$ cat src/rtl/ones_comp_pkg.sv
// Shared types and the reference end-around add for the one's-complement accumulator.
package ones_comp_pkg;

    typedef enum logic [1:0] {IDLE, ACCUM, DONE} state_t;

    localparam int OC_MAX_W = 64;

    // Operands must be zero above bit w-1; the fold into bit 0 never re-overflows.
    function automatic logic [OC_MAX_W-1:0] oc_add(
        input logic [OC_MAX_W-1:0] a,
        input logic [OC_MAX_W-1:0] b,
        input int unsigned         w
    );
        logic [OC_MAX_W:0]   s;
        logic [OC_MAX_W:0]   one;
        logic [OC_MAX_W:0]   mask;
        logic [OC_MAX_W-1:0] r;
        one  = {{OC_MAX_W{1'b0}}, 1'b1};
        s    = {1'b0, a} + {1'b0, b};
        mask = (one << w) - one;
        r    = s[OC_MAX_W-1:0] & mask[OC_MAX_W-1:0];
        return r + {{(OC_MAX_W-1){1'b0}}, s[w[6:0]]};
    endfunction

endpackage

$ cat src/rtl/full_adder.sv
// Single-bit full adder cell used by the ripple chain.
module full_adder (
    input  logic a,
    input  logic b,
    input  logic cin,
    output logic s,
    output logic cout
);
    assign s    = a ^ b ^ cin;
    assign cout = (a & b) | (cin & (a ^ b));
endmodule

$ cat src/rtl/ones_comp_adder.sv
// Combinational one's-complement adder: ripple-carry sum followed by an end-around carry fold.
module ones_comp_adder #(
    parameter int WIDTH = 16
) (
    input  logic [WIDTH-1:0] A,
    input  logic [WIDTH-1:0] B,
    output logic [WIDTH-1:0] Y
);
    logic [WIDTH:0]   carry;
    logic [WIDTH-1:0] sum;

    assign carry[0] = 1'b0;

    generate
        for (genvar gi = 0; gi < WIDTH; gi++) begin : g_fa
            full_adder u_fa (
                .a   (A[gi]),
                .b   (B[gi]),
                .cin (carry[gi]),
                .s   (sum[gi]),
                .cout(carry[gi+1])
            );
        end
    endgenerate

    // Feeding carry-out back into carry[0] would form a loop; add it as a second stage instead.
    assign Y = sum + {{(WIDTH-1){1'b0}}, carry[WIDTH]};
endmodule

$ cat src/rtl/ones_compliment_accum.sv
// Streaming one's-complement checksum accumulator: valid/ready word input, valid/ready checksum output.
module ones_compliment_accum
    import ones_comp_pkg::*;
#(
    parameter int WIDTH      = 16,
    parameter int CNT_W      = 8,
    parameter bit INVERT_OUT = 1'b1,
    parameter bit NORM_ZERO  = 1'b1
) (
    input  logic             clk,
    input  logic             reset,
    input  logic             start,
    input  logic [WIDTH-1:0] A,
    input  logic             A_valid,
    input  logic             A_last,
    input  logic             sub,
    output logic             A_ready,
    output logic [WIDTH-1:0] Y,
    output logic             Y_valid,
    input  logic             Y_ready,
    output logic [CNT_W-1:0] count,
    output logic             count_ovf
);
    localparam logic [WIDTH-1:0] ALL_ONES = '1;
    localparam logic [CNT_W-1:0] CNT_MAX  = '1;
    localparam logic [CNT_W-1:0] CNT_ONE  = {{(CNT_W-1){1'b0}}, 1'b1};

    state_t           state_reg;
    logic [WIDTH-1:0] acc_reg;
    logic [WIDTH-1:0] acc_next;
    logic [WIDTH-1:0] operand;
    logic [WIDTH-1:0] norm;
    logic [CNT_W-1:0] count_reg;
    logic             count_ovf_reg;
    logic             a_ready_reg;
    logic             y_valid_reg;
    logic             xfer;

    assign operand = sub ? ~A : A;
    assign xfer    = A_valid && a_ready_reg;

    ones_comp_adder #(.WIDTH(WIDTH)) u_adder (
        .A(acc_reg),
        .B(operand),
        .Y(acc_next)
    );

    always_ff @(posedge clk) begin
        if (reset) begin
            state_reg     <= IDLE;
            acc_reg       <= '0;
            count_reg     <= '0;
            count_ovf_reg <= 1'b0;
            a_ready_reg   <= 1'b0;
            y_valid_reg   <= 1'b0;
        end else begin
            case (state_reg)
                IDLE: begin
                    if (start) begin
                        state_reg     <= ACCUM;
                        acc_reg       <= '0;
                        count_reg     <= '0;
                        count_ovf_reg <= 1'b0;
                        a_ready_reg   <= 1'b1;
                    end
                end
                ACCUM: begin
                    if (xfer) begin
                        acc_reg <= acc_next;
                        // Saturate rather than wrap; the sum itself is unaffected.
                        if (count_reg == CNT_MAX) begin
                            count_ovf_reg <= 1'b1;
                        end else begin
                            count_reg <= count_reg + CNT_ONE;
                        end
                        if (A_last) begin
                            state_reg   <= DONE;
                            a_ready_reg <= 1'b0;
                            y_valid_reg <= 1'b1;
                        end
                    end
                end
                DONE: begin
                    if (Y_ready) begin
                        state_reg   <= IDLE;
                        y_valid_reg <= 1'b0;
                    end
                end
                default: begin
                    state_reg   <= IDLE;
                    a_ready_reg <= 1'b0;
                    y_valid_reg <= 1'b0;
                end
            endcase
        end
    end

    assign norm = (NORM_ZERO && (acc_reg == ALL_ONES)) ? '0 : acc_reg;

    assign Y         = INVERT_OUT ? ~norm : norm;
    assign A_ready   = a_ready_reg;
    assign Y_valid   = y_valid_reg;
    assign count     = count_reg;
    assign count_ovf = count_ovf_reg;
endmodule

$ cat config.mk
export PLATFORM = asap7
export DESIGN_NAME = ones_compliment_accum
export DESIGN_NICKNAME = d
export VERILOG_FILES = /design/src/rtl/ones_comp_pkg.sv /design/src/rtl/full_adder.sv /design/src/rtl/ones_comp_adder.sv /design/src/rtl/ones_compliment_accum.sv
export SDC_FILE = /design/constraint.sdc
export NUM_CORES = 1
export LEC_CHECK = 0
export ABC_AREA = 0
export ABC_CLOCK_PERIOD_IN_PS = 1325
export BUFFER_PORTS_ARGS = -buffer_cell BUFx2_ASAP7_75t_R
export CORE_ASPECT_RATIO = 0.5
export CORE_MARGIN = 1
export CORE_UTILIZATION = 50
export CORNER = BC
export CTS_BUF_LIST = BUFx2_ASAP7_75t_R BUFx4_ASAP7_75t_R BUFx8_ASAP7_75t_R
export CTS_CLUSTER_DIAMETER = 10
export DETAILED_ROUTE_END_ITERATION = 12
export PLACE_DENSITY_LB_ADDON = 0.08
export SLEW_MARGIN = 20
export SYNTH_ARGS = -nofsm -noshare
export SYNTH_HDL_FRONTEND = slang
export SYNTH_HIERARCHICAL = 1
export SYNTH_MINIMUM_KEEP_SIZE = 0
export SYNTH_SLANG_ARGS = --single-unit
$ cat constraint.sdc
# times in ps, capacitances in fF
create_clock -name clk -period 1325 [get_ports clk]
set_input_delay 66.25 -clock clk [delete_from_list [all_inputs] [get_ports clk]]
set_output_delay 66.25 -clock clk [all_outputs]
set_load 5 [all_outputs]
==> results of run 1 <==
[logic make-up (layout without fill, tap and decap cells)]
| family | after synthesis | in the layout | synth area share |
|---|---|---|---|
| other cells | 1 | 1 | 0.00115 |
| compound gates | 38 | 38 | 0.108 |
| fa+ha+maj | 16 | 16 | 0.0858 |
| simple gates | 121 | 121 | 0.303 |
| flops | 29 | 29 | 0.222 |
| buf+inv | 86 | 126 | 0.145 |
| xor+xnor | 32 | 32 | 0.136 |
[final timing paths]
path	from	to	slack [ps]	cells after the start
setup / recovery	sub	acc_reg[12]	623	39
hold / removal	count_ovf	count_ovf	48	2
setup reg to reg	acc_reg[0]	acc_reg[12]	659	38
hold reg to reg	count_ovf	count_ovf	48	2
[worst max-delay path: cells and delay by family]
family | cells | cell delay [ps]
AOI/OAI and AO/OA | 1 | 16
xor gates and xnor gates | 2 | 58
adders and majority gates | 16 | 357
buffers and inverters | 17 | 164
and+or+nand+nor | 3 | 66
[synthesized netlist by cell type (2+ instances only)]
master / number
INVx1_ASAP7_75t_R: 36
INVx3_ASAP7_75t_R: 32
AND3x1_ASAP7_75t_R: 29
DFFHQNx1_ASAP7_75t_R: 29
XOR2x2_ASAP7_75t_R: 26
AND2x2_ASAP7_75t_R: 23
OR2x2_ASAP7_75t_R: 17
FAx1_ASAP7_75t_R: 16
OA21x2_ASAP7_75t_R: 16
BUFx2_ASAP7_75t_R: 12
AO21x1_ASAP7_75t_R: 9
NOR2x1_ASAP7_75t_R: 9
AND4x2_ASAP7_75t_R: 7
OR4x1_ASAP7_75t_R: 7
AND4x1_ASAP7_75t_R: 6
AND5x1_ASAP7_75t_R: 5
NAND2x1_ASAP7_75t_R: 5
AO221x1_ASAP7_75t_R: 4
BUFx6f_ASAP7_75t_R: 4
OA211x2_ASAP7_75t_R: 4
OR5x1_ASAP7_75t_R: 4
XNOR2x2_ASAP7_75t_R: 4
AO32x1_ASAP7_75t_R: 3
OR3x1_ASAP7_75t_R: 3
NOR3x1_ASAP7_75t_R: 2
OR3x2_ASAP7_75t_R: 2
XOR2x1_ASAP7_75t_R: 2
[layout make-up]
cell class | instances | share of cell area
Multi-Input combinational cell | 207 | 0.572
Sequential cell | 29 | 0.201
Inverter | 69 | 0.0942
Timing Repair Buffer | 49 | 0.0849
Tap cell | 44 | 0.0305
Clock buffer | 6 | 0.0139
Clock inverter | 2 | 0.00277
Tie cell | 1 | 0.00104
[where the power goes]
part / total [mW] / switching (mW) / internal, mW
logic: 0.0310 / 0.0163 / 0.0147
registers: 0.0348 / 0.000798 / 0.0340
clock network: 0.0234 / 0.0129 / 0.0105
[metal layers]
layer	part of all wire	vias to the layer above	GRT usage
M1	-	1088	-
M2	0.41	1468	0.170
M3	0.47	127	0.157
M4	0.073	35	0.0277
M5	0.047	0	0.0314
M6	0	0	0
M7	0	-	0
==> flow_summary.toml, run 1 <==
[outcome]
run_status = "complete, no violations"

[synth]
syn-instance-count = 323
yosys.area.top_type = "DFFHQNx1_ASAP7_75t_R"
postSynthNetCount = 362
synth.distinct_cells = 34
synth.area.top_cells = "DFFHQNx1_ASAP7_75t_R, XOR2x2_ASAP7_75t_R, FAx1_ASAP7_75t_R"
post-synth-top-area-fraction = 0.222
ffs_w_async_s_r_synth = 0
syn-cell-area_um2 = 38.1
ys_warn_count = 49
post_synth.cell_area_avg_um2 = 0.118
yosys_register_bits = 29
seq_area_frac_synth = 0.222
synth_flop_cell = "DFFHQNx1_ASAP7_75t_R"

[clock_network]
cts_hold_repair.buffers = 0
clock_path_buffers = 2
postCtsSetupBuffers = 0
cts_num_sinks = 29
cts.reportedPaths.clkPinSlew_ps = 16
cts-resized-gates = 0
h-tree-depth = 2
clkLatencyLatePin_ps = 42
cts_root_buf = "BUFx4_ASAP7_75t_R"
cts_tree = "built"
total_clock_buffers_created_by_cts = 5

[critical_path]
crit_path_max_fanout = 16
critical_path_data_required_time_ps = 1358
cp_slowest_cell = "XOR2x2_ASAP7_75t_R"
timing.critical_path.to_type = "register"
critPathLaunchType = "input port"
worst_ep_arrival_time_ps = 735
worstSetupPathType = "in2reg"
maximum_cell_stage_delay_along_the_critical_path_ps = 34

[route]
wl_m2_um = 294
drt_first_iter_violations = 80
wl_per_cell_um = 1.78
m3RoutedLength_um = 340
first_pass_iters = 3
m4_length_um = 53
routed_wl_um = 723
remaining_drc_errors = 0
viasPerCell = 6.68
vias = 2718
ant_nets = 0

[finish]
finalInstanceArea_um2 = 42.1
most_common_cell_after_layout_fill_and_taps_aside = "BUFx2_ASAP7_75t_R"
fin_cells = 407
flow.area_growth_from_synthesis_pct = 10.5
layout.filler_cells = 411
number_of_flip_flops_in_the_largest_register = 16
layout_common_cells = "BUFx2_ASAP7_75t_R, INVx1_ASAP7_75t_R, INVx3_ASAP7_75t_R"
drive_gt1_frac = 0.526
fin_util = 0.575
multi_input_comb_area_um2 = 24.1
n_antenna_cell = 0
num-nets-final = 401
sequential_cell_area_um2 = 8.46

[sta]
achievable-frequency_mhz = 1430
hold-worst-slack_ps = 47.8
slew_violations = 0
setup_tns_ps = 0
unrepaired_setup_endpoints_after_global_routing = "false"
setup_violations = 0
finalClockSkew_ps = 2.27
timing.slew.headroom = 0.538
timing.final.crit_share = 0.530
final.min_clock_period_ps = 702
max_slew.worst_pin.slew_ps = 148
number_of_hold_violations_in_the_final_report = 0
setup_ws_ps = 623

[floorplan]
die_h_um = 8.17
core-area_um2 = 73.1
ioPinCount = 50
dieArea_um2 = 117
dieWidth_um = 14.3
initial_utilization = 0.521
placementRows = 22

[placement]
port-buffer-count = 49
finalWeightedCongestion = 0.526
place_inst = 399
dp_hpwl_um = 527
dpl_cell_area_um2 = 41.4
pre_cts_slack_ps = 573

[min_path]
min_path_type = "reg2reg"

[grt]
global_route_wire_length_before_repair_um = 1200
maximum_number_of_pins_on_one_net_before_global_route_repair = 29
globalRoute.totalOverflow = 0
grt_pass1_vias = 2753
grt_util_all_layers = 0.0790

[power]
power_uw = 89.2
power-per-cell-area_mw_per_mm2 = 2120
leakage_dissipation_nw = 31.0
ir_drop_mv = 0.714

[job]
max-cap-violations = 0
Power figures use the tool's default switching activity.
==> run 2: changes to the inputs <==
--- a/config.mk
+++ b/config.mk
@@ -5,8 +5,8 @@
 export SDC_FILE = /design/constraint.sdc
 export NUM_CORES = 1
 export LEC_CHECK = 0
-export ABC_AREA = 0
-export ABC_CLOCK_PERIOD_IN_PS = 1325
+export ABC_AREA = 1
+export ABC_CLOCK_PERIOD_IN_PS = 621
 export BUFFER_PORTS_ARGS = -buffer_cell BUFx2_ASAP7_75t_R
 export CORE_ASPECT_RATIO = 0.5
 export CORE_MARGIN = 1
==> constraint.sdc (replaced) <==
# times in ps, capacitances in fF
create_clock -name clk -period 621 [get_ports clk]
set_input_delay 31.05 -clock clk [delete_from_list [all_inputs] [get_ports clk]]
set_output_delay 31.05 -clock clk [all_outputs]
set_load 5 [all_outputs]
==> run 2 against run 1 <==
  * Power is 130% higher
  * Utilization is 2.4 points higher
  * Critical endpoint is now acc_reg[14]
  * Worst setup slack worse by 660 ps
  * The run now ends with negative setup slack unresolved
==> flow_summary.toml, run 2 <==
[finish]
layout_common_cells = "BUFx2_ASAP7_75t_R, NAND2x1_ASAP7_75t_R, NOR2x1_ASAP7_75t_R"
layout.filler_cells = 465
num-nets-final = 434
number_of_flip_flops_in_the_largest_register = 16
drive_gt1_frac = 0.455
most_common_cell_after_layout_fill_and_taps_aside = "BUFx2_ASAP7_75t_R"
n_antenna_cell = 0
fin_util = 0.600
flow.area_growth_from_synthesis_pct = 15.3

[route]
vias = 2630
routed_wl_um = 704
wl_per_cell_um = 1.59
drt_first_iter_violations = 30
ant_nets = 0
remaining_drc_errors = 0
viasPerCell = 5.95
first_pass_iters = 3

[floorplan]
placementRows = 23
ioPinCount = 50
dieArea_um2 = 125
core-area_um2 = 79.5
initial_utilization = 0.520
dieWidth_um = 14.9
die_h_um = 8.43

[outcome]
run_status = "complete, but fails checks"
violations = "negative setup slack"

[sta]
setup_violations = 15
achievable-frequency_mhz = 1510
unrepaired_setup_endpoints_after_global_routing = "true"
final.min_clock_period_ps = 662
hold-worst-slack_ps = 21.0
number_of_hold_violations_in_the_final_report = 0
finalClockSkew_ps = 2.18
timing.final.crit_share = 1.07
max_slew.worst_pin.slew_ps = 206
timing.slew.headroom = 0.356
setup_ws_ps = -41.3
slew_violations = 0

[power]
power_uw = 203
power-per-cell-area_mw_per_mm2 = 4260
leakage_dissipation_nw = 34.3
ir_drop_mv = 1.66

[placement]
dp_hpwl_um = 560
finalWeightedCongestion = 0.507
port-buffer-count = 49

[critical_path]
maximum_cell_stage_delay_along_the_critical_path_ps = 43
worst-path-buf-inv = 18
critPathLaunchType = "register"
critical_path_data_required_time_ps = 649
crit_path_max_fanout = 3
worstSetupPathType = "reg2reg"
timing.critical_path.to_type = "register"
cp_slowest_cell = "DFFHQNx1_ASAP7_75t_R"
worst_ep_arrival_time_ps = 691
timing.critical_path.max_delay_family = "adder cells"

[synth]
synth_flop_cell = "DFFHQNx1_ASAP7_75t_R"
post_synth.cell_area_avg_um2 = 0.124
ys_warn_count = 49
yosys_register_bits = 29
ffs_w_async_s_r_synth = 0
synth.top_cells.by_count = "NAND2x1_ASAP7_75t_R, NOR2x1_ASAP7_75t_R, INVx1_ASAP7_75t_R, INVx3_ASAP7_75t_R, DFFHQNx1_ASAP7_75t_R"
post-synth-top-area-fraction = 0.205
synthMostInstantiatedCell = "NAND2x1_ASAP7_75t_R"
postSynthNetCount = 372
seq_area_frac_synth = 0.205
syn-instance-count = 333
yosys.area.top_type = "DFFHQNx1_ASAP7_75t_R"
synth.distinct_cells = 29
synth.area.top_cells = "DFFHQNx1_ASAP7_75t_R, XOR2x2_ASAP7_75t_R, NAND2x1_ASAP7_75t_R"
syn-cell-area_um2 = 41.3

[grt]
grt_util_all_layers = 0.0752
global_route_wire_length_before_repair_um = 1210
globalRoute.totalOverflow = 0
grt_util_m3 = 0.145
m2_capacity_usage_during_global_routing = 0.171
busiest_layer = "M2"
grt_pass1_vias = 2783
maximum_number_of_pins_on_one_net_before_global_route_repair = 26
gr_m4_demand_resource = 0.0239

[clock_network]
total_clock_buffers_created_by_cts = 5
cts.reportedPaths.clkPinSlew_ps = 17
cts_hold_repair.buffers = 0
clkLatencyLatePin_ps = 41
cts_num_sinks = 29
cts_tree = "built"
clock_path_buffers = 2
h-tree-depth = 2
cts_root_buf = "BUFx4_ASAP7_75t_R"

[job]
max-cap-violations = 0

[min_path]
min_path_type = "in2reg"
==> run 2: final timing paths <==
check | startpoint | to | slack, ps | cells past startpoint
setup / recovery | acc_reg[0] | acc_reg[14] | -41 | 41
hold / removal | Y_ready | state_reg[1] | 21 | 4
setup reg to reg | acc_reg[0] | acc_reg[14] | -41 | 41
hold reg to reg | count[7] | count[7] | 40 | 1
==> run 2: metrics by stage <==
stage | worst slack, ps | instance area, um^2 | cells | TNS, ps
floorplan | -37.9 | 41.6 | 333 | -369
global placement | -59.0 | 46.1 | 428 | -736
detailed placement | -62.0 | 46.1 | 428 | -793
CTS | -46.4 | 47.5 | 441 | -570
global route | -74.0 | 47.7 | 442 | -996
finish | -41.3 | 47.7 | 442 | -503
==> run 2: timing repair <==
action / in CTS / in global routing
setup endpoints to repair: 15 / 16
pin swaps: 12 / 4
gates resized for setup: 3 / 2
setup buffers: 5 / 1
==> run 2: area by class of cell <==
class,count,area (um^2),area share
multi-input combinational,223,27.8,0.584
sequential,29,8.46,0.177
timing repair buffer,66,5.18,0.109
inverter,69,4.08,0.0857
tap,46,1.34,0.0281
clock buffer,5,0.510,0.0107
clock inverter,3,0.204,0.00428
tie,1,0.0437,0.000918
==> run 2: kinds of logic after synthesis <==
group	count (synthesis)	share of synthesized area
xor+xnor	32	0.124
flops	29	0.205
other cells	1	0.00106
simple gates	128	0.323
compound gates	47	0.141
buf+inv	80	0.127
fa+ha+maj	16	0.0790
==> run 2: worst min-delay path: cells and delay by family <==
family	cells	cell delay, ps
buffers and inverters	2	14
and+or+nand+nor	1	12
AOI/OAI and AO/OA	1	17
==> run 2: power breakdown <==
| part | internal (mW) | total, mW | leakage [nW] | switching (mW) |
|---|---|---|---|---|
| logic | 0.0313 | 0.0781 | 29.0 | 0.0468 |
| clock network | 0.0215 | 0.0507 | 0.511 | 0.0292 |
| registers | 0.0723 | 0.0744 | 4.77 | 0.00217 |
| total | 0.125 | 0.203 | 34.3 | 0.0781 |
==> run 2: metal layers <==
metal	share of wire	wire length (um)
M4	0.053	37
M2	0.42	297
M5	0.053	37
M7	0	0
M3	0.47	332
M6	0	0
==> run 3: changes to the inputs <==
--- a/config.mk
+++ b/config.mk
@@ -5,7 +5,6 @@
 export SDC_FILE = /design/constraint.sdc
 export NUM_CORES = 1
 export LEC_CHECK = 0
-export ABC_AREA = 1
 export ABC_CLOCK_PERIOD_IN_PS = 621
 export BUFFER_PORTS_ARGS = -buffer_cell BUFx2_ASAP7_75t_R
 export CORE_ASPECT_RATIO = 0.5
@@ -15,7 +14,7 @@
 export CTS_BUF_LIST = BUFx2_ASAP7_75t_R BUFx4_ASAP7_75t_R BUFx8_ASAP7_75t_R
 export CTS_CLUSTER_DIAMETER = 10
 export DETAILED_ROUTE_END_ITERATION = 12
-export PLACE_DENSITY_LB_ADDON = 0.08
+export PLACE_DENSITY = 0.8
 export SLEW_MARGIN = 20
 export SYNTH_ARGS = -nofsm -noshare
 export SYNTH_HDL_FRONTEND = slang
==> run 3 against run 2 <==
  * The run still ends with negative setup slack unresolved
  * Count of clock-buffer cells in the layout up 3
  * Sequential share of layout area rose by 1.9 points
  * Clock skew fell by 0.20 ps
  * Clock power decreased by 2%
  * Utilization shrank 0.98 points
  * Largest cell class unchanged
==> flow_summary.toml, run 3 (synthesis results as in run 1) <==
[critical_path]
crit_path_max_fanout = 6
worstSetupPathType = "reg2reg"
critical_path_data_required_time_ps = 660
cp_slowest_cell = "DFFHQNx1_ASAP7_75t_R"
maximum_cell_stage_delay_along_the_critical_path_ps = 43
worst_ep_arrival_time_ps = 681
timing.critical_path.to_type = "register"
critPathLaunchType = "register"

[grt]
global_route_wire_length_before_repair_um = 1220
grt_util_m3 = 0.153
m2_capacity_usage_during_global_routing = 0.173
globalRoute.totalOverflow = 0
maximum_number_of_pins_on_one_net_before_global_route_repair = 29
gr_m4_demand_resource = 0.0240
grt_util_all_layers = 0.0777
busiest_layer = "M2"
grt_pass1_vias = 2766

[sta]
finalClockSkew_ps = 1.97
max_slew.worst_pin.slew_ps = 140
slew_violations = 0
achievable-frequency_mhz = 1560
unrepaired_setup_endpoints_after_global_routing = "true"
number_of_hold_violations_in_the_final_report = 0
final.min_clock_period_ps = 643
setup_violations = 16
timing.slew.headroom = 0.564
timing.final.crit_share = 1.04
setup_ws_ps = -21.9

[clock_network]
total_clock_buffers_created_by_cts = 5
cts_root_buf = "BUFx4_ASAP7_75t_R"
h-tree-depth = 2
clock_path_buffers = 2
cts_num_sinks = 29
clkLatencyLatePin_ps = 40
cts.reportedPaths.clkPinSlew_ps = 14
cts_tree = "built"
cts_hold_repair.buffers = 0

[finish]
most_common_cell_after_layout_fill_and_taps_aside = "BUFx2_ASAP7_75t_R"
num-nets-final = 411
finalInstanceArea_um2 = 43.1
layout.filler_cells = 399
layout_common_cells = "BUFx2_ASAP7_75t_R, INVx1_ASAP7_75t_R, INVx3_ASAP7_75t_R"
flow.area_growth_from_synthesis_pct = 13.3
number_of_flip_flops_in_the_largest_register = 16
n_antenna_cell = 0
drive_gt1_frac = 0.544

[power]
power_uw = 193
power-per-cell-area_mw_per_mm2 = 4460
ir_drop_mv = 1.55
leakage_dissipation_nw = 32.2

[floorplan]
ioPinCount = 50
initial_utilization = 0.521
dieWidth_um = 14.3
dieArea_um2 = 117
core-area_um2 = 73.1
placementRows = 22
die_h_um = 8.17

[route]
remaining_drc_errors = 0
viasPerCell = 6.81
routed_wl_um = 712
ant_nets = 0
vias = 2841
wl_per_cell_um = 1.71
drt_first_iter_violations = 55
first_pass_iters = 3

[outcome]
run_status = "complete, but fails checks"
violations = "negative setup slack"

[placement]
port-buffer-count = 49
pre_cts_slack_ps = -54.7
dp_hpwl_um = 564
dpl_cell_area_um2 = 42.0
finalWeightedCongestion = 0.533

[job]
max-cap-violations = 0

[min_path]
min_path_type = "in2reg"
run 3: cell count changes in the layout (fill, tap and decap cells not counted), moves of 8 or more:
| cell | change |
|---|---|
| NAND2x2_ASAP7_75t_R | -11 |
| OAI21x1_ASAP7_75t_R | -12 |
| NOR2x2_ASAP7_75t_R | -18 |
| AND4x2_ASAP7_75t_R | +8 |
| AOI21x1_ASAP7_75t_R | -14 |
| NOR2x1_ASAP7_75t_R | -31 |
| AOI22x1_ASAP7_75t_R | -16 |
| OA21x2_ASAP7_75t_R | +13 |
| OR2x2_ASAP7_75t_R | +17 |
| NAND2x1_ASAP7_75t_R | -38 |
| AND3x1_ASAP7_75t_R | +28 |
| AND2x2_ASAP7_75t_R | +20 |
run 3: layout make-up:
type	count	area, um^2	share of cell area
tie cells	1	0.0437	0.00101
inverters	69	3.98	0.0923
well taps	44	1.28	0.0297
multi-input cells	208	24.2	0.562
repair buffers	58	4.42	0.102
clock buffers	8	0.729	0.0169
flip-flops and latches	29	8.46	0.196
run 3: metrics by stage:
stage / instances / utilization / hold slack [ps] / TNS (ps)
after detailed placement: 406 / 0.574 / 47.4 / -667
after floorplan: 323 / - / 45.1 / -286
after CTS: 417 / 0.590 / 16.9 / -311
after global placement: 406 / 0.574 / 47.1 / -543
after global routing: 417 / 0.590 / 16.5 / -727
final: 417 / 0.590 / 17.0 / -260
run 3: where the power goes:
part           leakage, nW  switching [mW]  total [mW]  internal (mW)
Sequential            4.77         0.00175      0.0743         0.0726
Clock                0.511          0.0241      0.0495         0.0254
Combinational         27.0          0.0358      0.0688         0.0329
run 3: worst max-delay path, delay by kind of cell, from the launching register on:
family                     cells  cell delay [ps]
adders and majority gates     16              357
AOI/OAI and AO/OA              1               16
and+or+nand+nor                3               47
buffers and inverters         18              155
DFF                            1               43
xor gates and xnor gates       1               17
run 3: what timing repair did:
action	in CTS	in global routing
gates resized for setup	5	1
setup buffers	2	1
pin swaps	10	1
cloned	1	0
setup endpoints to repair	16	16
run 3: worst paths after layout:
path,from,to,slack [ps],cells past startpoint
worst min-delay path,A_last,state_reg[1],17,3
worst max-delay path,acc_reg[0],acc_reg[15],-22,39
worst min register to register,count_ovf,count_ovf,48,2
worst max register to register,acc_reg[0],acc_reg[15],-22,39
run 3: routing by layer:
layer | up-vias | share of wire | routed length, um
M7 | - | 0 | 0
M6 | 0 | 0 | 0
M5 | 0 | 0.048 | 34
M4 | 43 | 0.093 | 66
M3 | 187 | 0.47 | 332
M2 | 1500 | 0.39 | 278
M1 | 1111 | - | -
